## config.mk

```make
export PLATFORM = ihp-sg13g2
export DESIGN_NAME = inv_shift_rows_stream_flat
export DESIGN_NICKNAME = d
export VERILOG_FILES = /design/src/rtl/aes_pkg.sv /design/src/rtl/inv_shift_rows_stream_if.sv /design/src/rtl/inv_shift_rows.sv /design/src/rtl/inv_shift_rows_stream.sv /design/src/flat_wrapper.sv
export SDC_FILE = /design/constraint.sdc
export NUM_CORES = 1
export LEC_CHECK = 0
export BUFFER_PORTS_ARGS = -buffer_cell sg13g2_buf_4
export CORE_MARGIN = 22
export CORE_UTILIZATION = 29
export DETAILED_ROUTE_END_ITERATION = 6
export GPL_ROUTABILITY_DRIVEN = 0
export SLEW_MARGIN = 10
export SYNTH_ARGS = -nofsm -noshare
export SYNTH_HDL_FRONTEND = slang
export SYNTH_SLANG_ARGS = --single-unit
```

## constraint.sdc

```tcl
create_clock -name clk -period 2.7 [get_ports clk]
set_input_delay 0.135 -clock clk [delete_from_list [all_inputs] [get_ports clk]]
set_output_delay 0.135 -clock clk [all_outputs]
set_load 0.03 [all_outputs]
```

## src/rtl/aes_pkg.sv

```systemverilog
// -----------------------------------------------------------------------------
// aes_pkg
// Shared constants, types and helpers for the word-serial AES datapath stages.
//   NB      : columns per AES state (and bytes per column)
//   BYTE_W  : width of one state byte
//   col_t   : one state column, row 0 in the most significant byte
//   state_t : a whole state, NB columns
//   get_byte(col, row) : extracts byte 'row' of a column (row 0 = MSB)
// -----------------------------------------------------------------------------
package aes_pkg;

    localparam int NB     = 4;
    localparam int BYTE_W = 8;
    localparam int REG_W  = NB * BYTE_W;

    typedef logic [REG_W-1:0] col_t;
    typedef col_t state_t [NB];

    // Row 0 sits in the top byte, so higher rows need a smaller shift.
    function automatic logic [BYTE_W-1:0] get_byte(input col_t col, input int unsigned row);
        get_byte = BYTE_W'(col >> (BYTE_W * (NB - 1 - row)));
    endfunction

endpackage

```

## src/rtl/inv_shift_rows_stream_if.sv

```systemverilog
// -----------------------------------------------------------------------------
// inv_shift_rows_stream_if
// Bundles the input and output column streams of inv_shift_rows_stream.
//   in_valid / in_ready / in_data              : column stream into the block
//   out_valid / out_ready / out_data / out_last : permuted column stream out
// Modports:
//   slave  : the inv_shift_rows_stream block itself
//   master : the environment feeding and draining the block
//
// Handshake (both streams): a beat transfers on a rising clock edge where
// valid && ready. Once valid is raised it stays high, with data/last stable,
// until that transfer happens. ready may depend on the receiver's registered
// state only, never combinationally on valid.
// -----------------------------------------------------------------------------
interface inv_shift_rows_stream_if #(
    parameter int regSize = 32
);

    logic               in_valid;
    logic               in_ready;
    logic [regSize-1:0] in_data;

    logic               out_valid;
    logic               out_ready;
    logic [regSize-1:0] out_data;
    logic               out_last;

    modport slave (
        input  in_valid, in_data, out_ready,
        output in_ready, out_valid, out_data, out_last
    );

    modport master (
        output in_valid, in_data, out_ready,
        input  in_ready, out_valid, out_data, out_last
    );

endinterface

```

## src/rtl/inv_shift_rows.sv

```systemverilog
// -----------------------------------------------------------------------------
// inv_shift_rows
// Combinational AES InvShiftRows on a whole state.
//   vect_in  : input state, vecSize columns of regSize bits
//   vect_out : permuted state; out column c, row r = in column (c - r) mod
//              vecSize, row r. Row r occupies bits regSize-1-8r : regSize-8-8r.
// -----------------------------------------------------------------------------
module inv_shift_rows
    import aes_pkg::*;
#(
    parameter int regSize = 32,
    parameter int vecSize = 4
) (
    input  logic [regSize-1:0] vect_in  [vecSize],
    output logic [regSize-1:0] vect_out [vecSize]
);

    localparam int ROWS = regSize / BYTE_W;

    // Pure wiring: every byte lane is routed from a fixed source column.
    for (genvar c = 0; c < vecSize; c++) begin : g_col
        for (genvar r = 0; r < ROWS; r++) begin : g_row
            localparam int HI  = regSize - 1 - BYTE_W * r;
            localparam int SRC = (c - r + vecSize) % vecSize;
            assign vect_out[c][HI -: BYTE_W] = vect_in[SRC][HI -: BYTE_W];
        end
    end

endmodule

```

## src/rtl/inv_shift_rows_stream.sv

```systemverilog
// -----------------------------------------------------------------------------
// inv_shift_rows_stream
// Word-serial InvShiftRows stage. Collects a state one column per beat into
// one half of a ping-pong buffer, then streams the permuted state out one
// column per beat from the other half, sustaining one column per cycle.
//   clk  : clock
//   rst  : asynchronous active-high reset, discards all buffered data
//   clr  : synchronous soft clear, same effect as rst, wins over handshakes
//   bus  : stream interface (slave modport)
//          in_valid/in_ready/in_data   : input columns, row 0 in the MSB
//          out_valid/out_ready/out_data: permuted output columns (0 when idle)
//          out_last                    : final column of a state
// -----------------------------------------------------------------------------
module inv_shift_rows_stream
    import aes_pkg::*;
#(
    parameter int regSize = 32,
    parameter int vecSize = 4
) (
    input  logic                   clk,
    input  logic                   rst,
    input  logic                   clr,
    inv_shift_rows_stream_if.slave bus
);

    localparam int              CW       = (vecSize > 1) ? $clog2(vecSize) : 1;
    localparam logic [CW-1:0]   LAST_COL = CW'(vecSize - 1);

    // The permutation only makes sense on a square byte matrix.
    if (regSize / BYTE_W != vecSize) begin : g_size_check
        $error("inv_shift_rows_stream: regSize/8 must equal vecSize");
    end

    logic [regSize-1:0] mem_q [2][vecSize];
    logic [1:0]         full_q;
    logic               wsel_q;
    logic               rsel_q;
    logic [CW-1:0]      wcol_q;
    logic [CW-1:0]      rcol_q;

    logic               in_fire;
    logic               out_fire;
    logic [regSize-1:0] rd_state   [vecSize];
    logic [regSize-1:0] perm_state [vecSize];

    // Ready looks only at registered flags, so a buffer freed on one edge
    // becomes writable from the following cycle.
    assign bus.in_ready  = !full_q[wsel_q];
    assign bus.out_valid = full_q[rsel_q];

    assign in_fire  = bus.in_valid && bus.in_ready;
    assign out_fire = bus.out_valid && bus.out_ready;

    // Column storage carries no reset; the full flags decide what is valid.
    always_ff @(posedge clk) begin
        if (in_fire && !clr) begin
            mem_q[wsel_q][wcol_q] <= bus.in_data;
        end
    end

    // Write and read side only ever touch different halves (wsel != rsel
    // whenever both fire), so both updates can land on the same edge.
    always_ff @(posedge clk or posedge rst) begin
        if (rst) begin
            full_q <= 2'b00;
            wsel_q <= 1'b0;
            rsel_q <= 1'b0;
            wcol_q <= '0;
            rcol_q <= '0;
        end else if (clr) begin
            full_q <= 2'b00;
            wsel_q <= 1'b0;
            rsel_q <= 1'b0;
            wcol_q <= '0;
            rcol_q <= '0;
        end else begin
            if (in_fire) begin
                if (wcol_q == LAST_COL) begin
                    wcol_q         <= '0;
                    full_q[wsel_q] <= 1'b1;
                    wsel_q         <= ~wsel_q;
                end else begin
                    wcol_q <= wcol_q + 1'b1;
                end
            end
            if (out_fire) begin
                if (rcol_q == LAST_COL) begin
                    rcol_q         <= '0;
                    full_q[rsel_q] <= 1'b0;
                    rsel_q         <= ~rsel_q;
                end else begin
                    rcol_q <= rcol_q + 1'b1;
                end
            end
        end
    end

    always_comb begin
        for (int i = 0; i < vecSize; i++) begin
            rd_state[i] = mem_q[rsel_q][i];
        end
    end

    inv_shift_rows #(
        .regSize (regSize),
        .vecSize (vecSize)
    ) u_inv_shift_rows (
        .vect_in  (rd_state),
        .vect_out (perm_state)
    );

    // Output is a pure function of registered state, so it holds under stall.
    assign bus.out_data = bus.out_valid ? perm_state[rcol_q] : '0;
    assign bus.out_last = bus.out_valid && (rcol_q == LAST_COL);

endmodule

```

## src/flat_wrapper.sv

```systemverilog
// flat-port wrapper written by rule: the top's interface ports become plain ports
module inv_shift_rows_stream_flat import aes_pkg::*;
#(
    parameter int regSize = 32,
    parameter int vecSize = 4
)
  (clk, rst, clr, bus_in_valid, bus_in_data, bus_out_ready, bus_in_ready, bus_out_valid, bus_out_data, bus_out_last);
  inv_shift_rows_stream_if #(.regSize(regSize)) bus_i ();
  input  logic clk;
  input  logic rst;
  input  logic clr;
  input wire logic [$bits(bus_i.in_valid)-1:0] bus_in_valid;
  input wire logic [$bits(bus_i.in_data)-1:0] bus_in_data;
  input wire logic [$bits(bus_i.out_ready)-1:0] bus_out_ready;
  output wire logic [$bits(bus_i.in_ready)-1:0] bus_in_ready;
  output wire logic [$bits(bus_i.out_valid)-1:0] bus_out_valid;
  output wire logic [$bits(bus_i.out_data)-1:0] bus_out_data;
  output wire logic [$bits(bus_i.out_last)-1:0] bus_out_last;
  assign bus_i.in_valid = bus_in_valid;
  assign bus_i.in_data = bus_in_data;
  assign bus_i.out_ready = bus_out_ready;
  assign bus_in_ready = bus_i.in_ready;
  assign bus_out_valid = bus_i.out_valid;
  assign bus_out_data = bus_i.out_data;
  assign bus_out_last = bus_i.out_last;
  inv_shift_rows_stream #(.regSize(regSize), .vecSize(vecSize)) u_core (.clk(clk), .rst(rst), .clr(clr), .bus(bus_i));
endmodule
```

# After elaboration in Yosys (flattened, before gate mapping)
# Memory sizes are Yosys's and may differ from the RTL's.
# Cells that the tools add are included.
# op_classes
magnitude_cmp	7
n_reduce_logical	15
n_addsub	2
bitwise	7
mux	34
eq_ne	2
# ops
cell	count
$mux 128	1
$mux 32	4
$bmux 32 s2	1
$demux 32 s2	1
$mux 2	12
$mux 1	13
$reduce_bool 2->1	4
$logic_and 1x1->1	7
$ge 3x3->1 const B	2
$not 2->3	2
$add 2x1->2 const B	2
$eq 2x2->1 const B	2
$lt 1x2->1 const B	2
$reduce_and 2->1	2
$lt 3x1->1 const B	1
$and 2x2->2	1
$demux 1 s1	2
$ge 1x1->1 const B	2
$logic_not 1->1	2
$not 1->1	2
$not 2->2	1
$or 2x2->2	1
# totals
memories	1
ff_bits	8
ramBits	256
wordCells	73
input_bits	37
output_inout_bits	35
# memory_table
name	words	width	read_ports	rd_clocked_by_memory_dff	write_ports	line_no	rtl
u_core.mem_q	2	128	1	0	1	inv_shift_rows_stream.sv:34	logic [regSize-1:0] mem_q [2][vecSize];

# Logic depth before layout (Yosys ltp)
# Gate-level depths: netlist of the first run.
# logic_depth
word_depth	12
ltp_mapped	7
depth_no_buf	5

# Modules after synthesis
# From an unflattened synthesis of the first run, not the netlist that was laid out.
# unflattened
hier_cells	989
area_unflattened_um2	23977.3
# by_module_without_submodules
mod	seq_area_each_um2	n_inst	cells_each	area_per_inst_um2
inv_shift_rows_stream	12933.0	1	861	23048.3
inv_shift_rows	0.0	1	128	929.0

# Least setup slack after synthesis of the first run
# Ideal clock, no wire load.
# synth_path
kind	register to output
start	register u_core.rsel_q
end	output bus_out_data[30]
arrival_ns	1.091
t_required_ns	2.565
slack_ns	1.474
n_path_buf	3
stages_incl_launch_ff	6
cell_sequence	dfrbpq_1 > buf_4 > buf_2 > buf_2 > nor2_1 > nor4_1
# synth_between
elab_chain_len	5
word_cells_on_any_way	7
classes_between	mux: 6; memory: 1
# synth_rtl
element	line_no	rtl
start: declaration	inv_shift_rows_stream.sv:37	logic rsel_q;
start signal: assignment	inv_shift_rows_stream.sv:90	rsel_q <= ~rsel_q;
$mem_v2 2x128	-	
$bmux 32 s2	inv_shift_rows_stream.sv:113	assign bus.out_data = bus.out_valid ? perm_state[rcol_q] : '0;
$mux 32 (implied by the code) (2 in a row)	inv_shift_rows_stream.sv:113	
$mux 32 (*)	inv_shift_rows_stream.sv:113	
end: declaration	flat_wrapper.sv:17	output wire logic [$bits(bus_i.out_data)-1:0] bus_out_data;
# Every way passes the cells marked *; elsewhere a longest branch is shown, timed or not. The select of a mux whose other input is x is not followed.

# Worst setup path after layout of the first run
# layout_path
start	register u_core.rsel_q
end	output bus_out_data[19]
# The elaborated chain is that of the path after synthesis.

==> summary.txt, run 1 <==
Hold path
  – Worst min-delay path class: in -> reg

Clock tree
  – Post-CTS resize count: 0
  – Hold buffers post-CTS: 0
  – Num CTS Buffers: 42
  – Setup repair bufs after CTS: 0
  – CTS Buffer Depth: 3
  – Clk sinks: 264
  – TritonCTS clock tree: done
  – CTS H-tree lvls: 3
  – Root Driver: buf_16
  – Clk Latency, worst-skew pair: 0.27 ns
  – Clk slew on worst S/H paths: around 0.030 ns

Flow run
  – Max cap viols: 0

Timing
  – Final period utilization: 75.36%
  – Tmin final: 2.035 ns
  – Least-Margin Pin Slew: 0.8470 ns
  – Maximum clock rate: ~0.5 GHz
  – Setup violations, final: 0
  – Final-report max-slew violation count: 0
  – Pins over their fanout limit: 0
  – Fin. Hold Viols: 0
  – Unrepaired setup endpoints after global routing: no
  – Hold_ws: 0.07411 ns
  – Setup_tns: 0 ns
  – Slew headroom: 66.22%
  – Worst clock skew: 0.006720 ns

Power and ir drop
  – Total design power: around 11 mW
  – Static Leak: 3299 nW
  – Power density cells: 396.5 nW/µm²
  – Max VDD drop: roughly 0.008 V

Die
  – DIE HEIGHT: 323.5 µm
  – Starting density of the core: between 20% and 30%
  – Tapcells inserted: 0
  – DIE WIDTH: 323.5 µm
  – Number of I/O pins: 72
  – Core box area: between 70000 and 80000 µm²
  – Number of cell rows: 73
  – Die area: 104700 µm²

Synthesis
  – Xor and xnor area share after synthesis: 0%
  – Ys flop type: dfrbpq_1
  – Synth Register Bits: 264
  – Simple-Gate Fraction of Synth Area: 1.682%
  – Cell Area, Synth: approximately 23000 µm²
  – Largest family of logic cells by synthesized area: multiplexers
  – Post-synthesis mux area share: between 30% and 40%
  – Sequential fraction of the synthesis area: 57.08%
  – Avg Inst Size Synth: 24.98 µm²
  – Mapped Cells: 907
  – Compound-cell area share of the yosys netlist: 4.866%
  – Synth warn: 1
  – Post-synthesis cell type count: 33

Placed design
  – DP Area: 25060 µm²
  – Port Buffer Count: 71
  – DP HPWL: 30.76 mm

Global route
  – Antenna violations before repair: 0
  – Vias in the first global route: 8477
  – First-pass GRT wire length: 62.73 mm
  – Largest net degree at the start of global routing: 9
  – GRT Total Usage: 5.296%
  – GRT overflow: 0

Cells and area
  – Share of layout cells above drive strength 1: around 11%
  – Core Util, Final: between 30% and 40%
  – # diodes: 0
  – Most frequent cells in the layout: mux2_1, dfrbpq_1, tiehi, buf_1, buf_4
  – Area Growth Syn to Fin: 20.39%
  – Final instance area: 27280 µm²
  – Nets: 1303
  – Most common cell after layout, fill and taps aside: mux2_1

Setup path
  – CP Max Fanout: 8
  – Startpoint Class: register
  – Critical Path Sink Type: output port
  – CP arrival: around 1.9 ns
  – Setup CP Type: reg -> out
  – WP data required: 2.57 ns

Detailed routing
  – Vias/cell: 5.892
  – Via count: around 7500
  – DR pass1 iterations: 4
  – Final wirelength: 41.57 mm
  – WL/cell: 32.70 µm
  – Final ANT Viol Nets: 0
  – Starting DRT DRC Count: 235
  – DRC: 0

Status
  – Status: finished clean
layout make-up:
class	count	area [µm²]
tie cells	256	1858
inverters	9	48.99
fillers	4721	49810
multi-input cells	529	8481
clock buffers	49	2223
flip-flops and latches	264	12930
repair buffers	164	1738
through the flow:
step | worst slack (ns) | std cells
6_report | 0.6654 | 1271
4_1_cts | 0.6288 | 1271
3_5_place_dp | 0.8803 | 1222
5_1_grt | 0.4811 | 1271
3_3_place_gp | 0.8406 | 1222
2_1_floorplan | 1.474 | 1162
cells by family after synthesis:
family	Yosys count
compound gates	108
buf+inv	113
flops	264
mux	384
other cells	1
simple gates	37
layer usage:
metal	track usage [%]	wire length, µm	vias up
Metal4	0.02473	239	0
Metal1	-	-	3952
Metal2	12.23	21400	3473
Metal5	0	0	-
Metal3	9.209	19930	64
worst max-delay path, cell delays in order (launching register included):
cell,delay (ns)
dfrbpq_1,0.29
buf_4,0.18
buf_1,0.17
buf_1,0.21
buf_1,0.25
mux2_1,0.22
a22oi_1,0.09
a21oi_1,0.10
buf_4,0.11
worst paths after layout:
| path | depth (start not counted) | slack [ns] | from | endpoint |
|---|---|---|---|---|
| min in group asynchronous | 2 | 0.30 | rst | u_core.wsel_q |
| hold reg to reg | 1 | 0.31 | u_core.mem_q[0][105] | u_core.mem_q[0][105] |
| max in group asynchronous | 2 | 2.37 | rst | u_core.rcol_q[0] |
| setup / recovery | 8 | 0.67 | u_core.rsel_q | bus_out_data[19] |
| setup reg to reg | 4 | 0.90 | u_core.wcol_q[1] | u_core.mem_q[0][82] |
| hold / removal | 3 | 0.07 | bus_out_ready | u_core.rcol_q[0] |
sequential cells by signal, summed over array words and instances, names as in the netlist:
name,count
u_core.full_q,2
u_core.mem_q,256
u_core.rcol_q,2
u_core.rsel_q,1
u_core.wcol_q,2
u_core.wsel_q,1
power by group:
part	total [mW]	internal, mW	switching [mW]
Combinational	0.776	0.498	0.278
Sequential	6.16	5.99	0.174
Clock	3.88	2.64	1.24
Yosys cell counts, types with 2 or more instances:
cell,instances,area [µm²]
nor2_1,6,43.55
buf_2,43,390.1
inv_1,9,48.99
nand3_1,5,45.36
mux2_2,4,79.83
nand2b_1,2,18.14
buf_4,17,246.8
nor2b_1,4,36.29
a22oi_1,62,672.6
buf_1,31,225.0
nor4_2,2,43.55
a21o_1,2,25.40
a21oi_1,38,344.7
and2_1,4,36.29
dfrbpq_1,264,12930
o21ai_1,5,45.36
buf_8,12,283.0
nand4_1,3,32.66
mux2_1,379,6877
nor3_1,2,18.14
Power figures use the tool's default switching activity.
==> run 2, diff against run 1 <==
==> constraint.sdc (replaced) <==
create_clock -name clk -period 2 [get_ports clk]
set_input_delay 0.1 -clock clk [delete_from_list [all_inputs] [get_ports clk]]
set_output_delay 0.1 -clock clk [all_outputs]
set_load 0.03 [all_outputs]
==> run 2 against run 1 <==
Against the previous run:
- count of clock-buffer cells in the layout did not move
- worst setup slack got worse by 0.42 ns
- register-to-register slack got worse by 0.55 ns
- first-iteration DRC count rose by 21%
- clock power rose by 35%
- core utilization rose by 0.16 points
- via count rose by 1.1%
- highest routed layer is now Metal5
- clock skew fell by 0.0029 ns
- hold slack got worse by 0.035 ns
- total power rose by 35%
- sequential cell count did not move
- wire length rose by 1.1%
==> summary.txt, run 2 (synthesized netlist as in run 1, its figures left out) <==
Status
  – Status: finished clean

Timing
  – Unrepaired setup endpoints after global routing: no
  – Final period utilization: 87.78%
  – Hold_ws: 0.03930 ns (-0.03481 ns)
  – Fin. Hold Viols: 0 (unchanged)
  – Tmin final: 1.756 ns
  – Final-report max-slew violation count: 0 (unchanged)
  – Setup violations, final: 0 (unchanged)
  – Worst clock skew: 0.003772 ns (-0.002948 ns)
  – Slew headroom: 74.26% (+8.0 points)
  – Pins over their fanout limit: 0 (unchanged)
  – Setup_tns: 0 ns (unchanged)
  – Maximum clock rate: ~0.57 GHz
  – Least-Margin Pin Slew: 0.6454 ns (-0.2016 ns)

Setup path
  – Internal reg-to-reg setup slack: 0.35 ns (-0.55 ns)
  – CP Max Fanout: 8 (unchanged)
  – CP arrival: 1.66 ns (-0.24 ns)
  – Startpoint Class: register
  – Critical Path Source: u_core.rcol_q[0]
  – WP data required: 1.90 ns (-0.67 ns)
  – Worst r2r src: u_core.wsel_q
  – Setup CP Type: reg -> out
  – Critical Path Sink Type: output port

Die
  – DIE HEIGHT: 323.5 µm (unchanged)
  – DIE WIDTH: 323.5 µm (unchanged)
  – Starting density of the core: 29.40% (unchanged)
  – Number of cell rows: 73 (unchanged)
  – Number of I/O pins: 72 (unchanged)
  – Tapcells inserted: 0 (unchanged)
  – Core box area: 77090 µm² (unchanged)
  – Die area: 104700 µm² (unchanged)

Detailed routing
  – WL/cell: 32.90 µm (+0.59%)
  – Final ANT Viol Nets: 0 (unchanged)
  – Final wirelength: 42.04 mm (+1.1%)
  – Starting DRT DRC Count: 284 (+21%)
  – DRC: 0 (unchanged)
  – Via count: 7574 (+1.1%)
  – Vias/cell: 5.926 (+0.58%)
  – DR pass1 iterations: 4 (unchanged)

Clock tree
  – Clk sinks: 264 (unchanged)
  – Clk slew on worst S/H paths: 0.02 ns (about the same)
  – Post-CTS resize count: 0 (unchanged)
  – TritonCTS clock tree: done
  – Setup repair bufs after CTS: 0 (unchanged)
  – Root Driver: buf_16
  – Clk Latency, worst-skew pair: 0.26 ns (about the same)
  – Hold buffers post-CTS: 1 (+1)
  – CTS Buffer Depth: 3 (unchanged)
  – Num CTS Buffers: 42 (unchanged)
  – CTS H-tree lvls: 3 (unchanged)

Global route
  – Vias in the first global route: 8475 (-0.024%)
  – GRT Total Usage: 5.286% (-0.010 points)
  – GRT overflow: 0 (unchanged)
  – Antenna violations before repair: 0 (unchanged)
  – First-pass GRT wire length: 63.06 mm (+0.52%)
  – Largest net degree at the start of global routing: 9 (unchanged)

Cells and area
  – # diodes: 0 (unchanged)
  – Final instance area: 27410 µm² (+0.46%)
  – Share of layout cells above drive strength 1: 11.97% (+0.88 points)
  – Most frequent cells in the layout: mux2_1, dfrbpq_1, tiehi, buf_1, buf_4
  – Max reg flops: 256 (unchanged)
  – Most common cell after layout, fill and taps aside: mux2_1
  – Finished Layout Cells: 1278 (+0.55%)
  – Nets: 1310 (+0.54%)
  – Seq. cell area: 12930 µm² (unchanged)
  – FILL cells: 4710 (-0.23%)
  – Area Growth Syn to Fin: 20.95%
  – Area occupied by multi-input gates: 8481 µm² (unchanged)
  – Largest Register: u_core.mem_q

Power and ir drop
  – Total design power: 14.61 mW (+35%)
  – Static Leak: 3295 nW (-0.11%)
  – Max VDD drop: 0.004721 V (-40%)
  – Sw frac: 15.66% (+0.057 points)
  – Int Power: 12.32 mW (+35%)
  – Sequential power share: 56.9% (about the same)
  – Combinational power share: 7.1% (about the same)
  – Clock power share: 35.9% (about the same)
  – Power density cells: 533.2 nW/µm² (+34%)
  – Total net switching power: 2.289 mW (+36%)

Flow run
  – Max cap viols: 0 (unchanged)

Hold path
  – HP Start: bus_out_ready
  – Worst min-delay path class: in -> reg

Placed design
  – DP Cell Count: 1228 (+0.49%)
  – DP HPWL: 30.81 mm (+0.17%)
  – Port Buffer Count: 71 (unchanged)
  – DP Area: 25170 µm² (+0.43%)
[run 2: cell types whose count changed in the layout (fill, tap and decap cells not counted)]
cell and delta:
buf_8 +3, dlygate4sd3_1 +1, buf_2 +9, buf_1 -6
[run 2: area by class of cell]
| cell class | instances | area share (%) |
|---|---|---|
| tie cells | 256 | 6.779 |
| clock buffers | 49 | 8.110 |
| inverters | 9 | 0.1787 |
| flip-flops and latches | 264 | 47.19 |
| multi-input cells | 529 | 30.94 |
| repair buffers | 171 | 6.799 |
[run 2: metrics by stage]
| stage | utilization (%) | setup slack [ns] |
|---|---|---|
| 2_1_floorplan | - | 0.8091 |
| 3_3_place_gp | 32.65 | 0.3962 |
| 3_5_place_dp | 32.65 | 0.3323 |
| 4_1_cts | 35.55 | 0.1474 |
| 5_1_grt | 35.55 | 0.06963 |
| 6_report | 35.55 | 0.2443 |
[run 2: worst max-delay path, cell delays in order (launching register included)]
cell and delay (ns):
dfrbpq_1 0.22, nor2b_1 0.18, buf_1 0.26, buf_1 0.28
a22oi_1 0.14, a21oi_1 0.15, buf_4 0.16
[run 2: path summary, 6_finish.rpt]
kind,endpoint,cells after the start
min,u_core.rcol_q[0],3
max in group asynchronous,u_core.rsel_q,2
min reg2reg,u_core.mem_q[0][115],1
max reg2reg,u_core.mem_q[1][99],4
min in group asynchronous,u_core.rcol_q[0],2
max,bus_out_data[16],6
[run 2: power by group through the flow]
stage                     combinational [mW]  clock, mW  sequential, mW
after floorplan                        0.889          0            8.29
after global placement                  1.02          0            8.36
after detailed placement                1.03          0            8.38
after CTS                               1.04       5.30            8.33
after global routing                    1.15       5.49            8.37
final                                   1.04       5.25            8.32
[run 2: metal layers]
layer   GRT usage [%]  vias to the layer above  wire (µm)  share of wire (%)
Metal1              -                     3971          -                  -
Metal2          12.01                     3537      21530                 51
Metal3          9.326                       64      20150                 48
Metal4        0.05358                        2        355               0.84
Metal5              0                        -         14              0.033
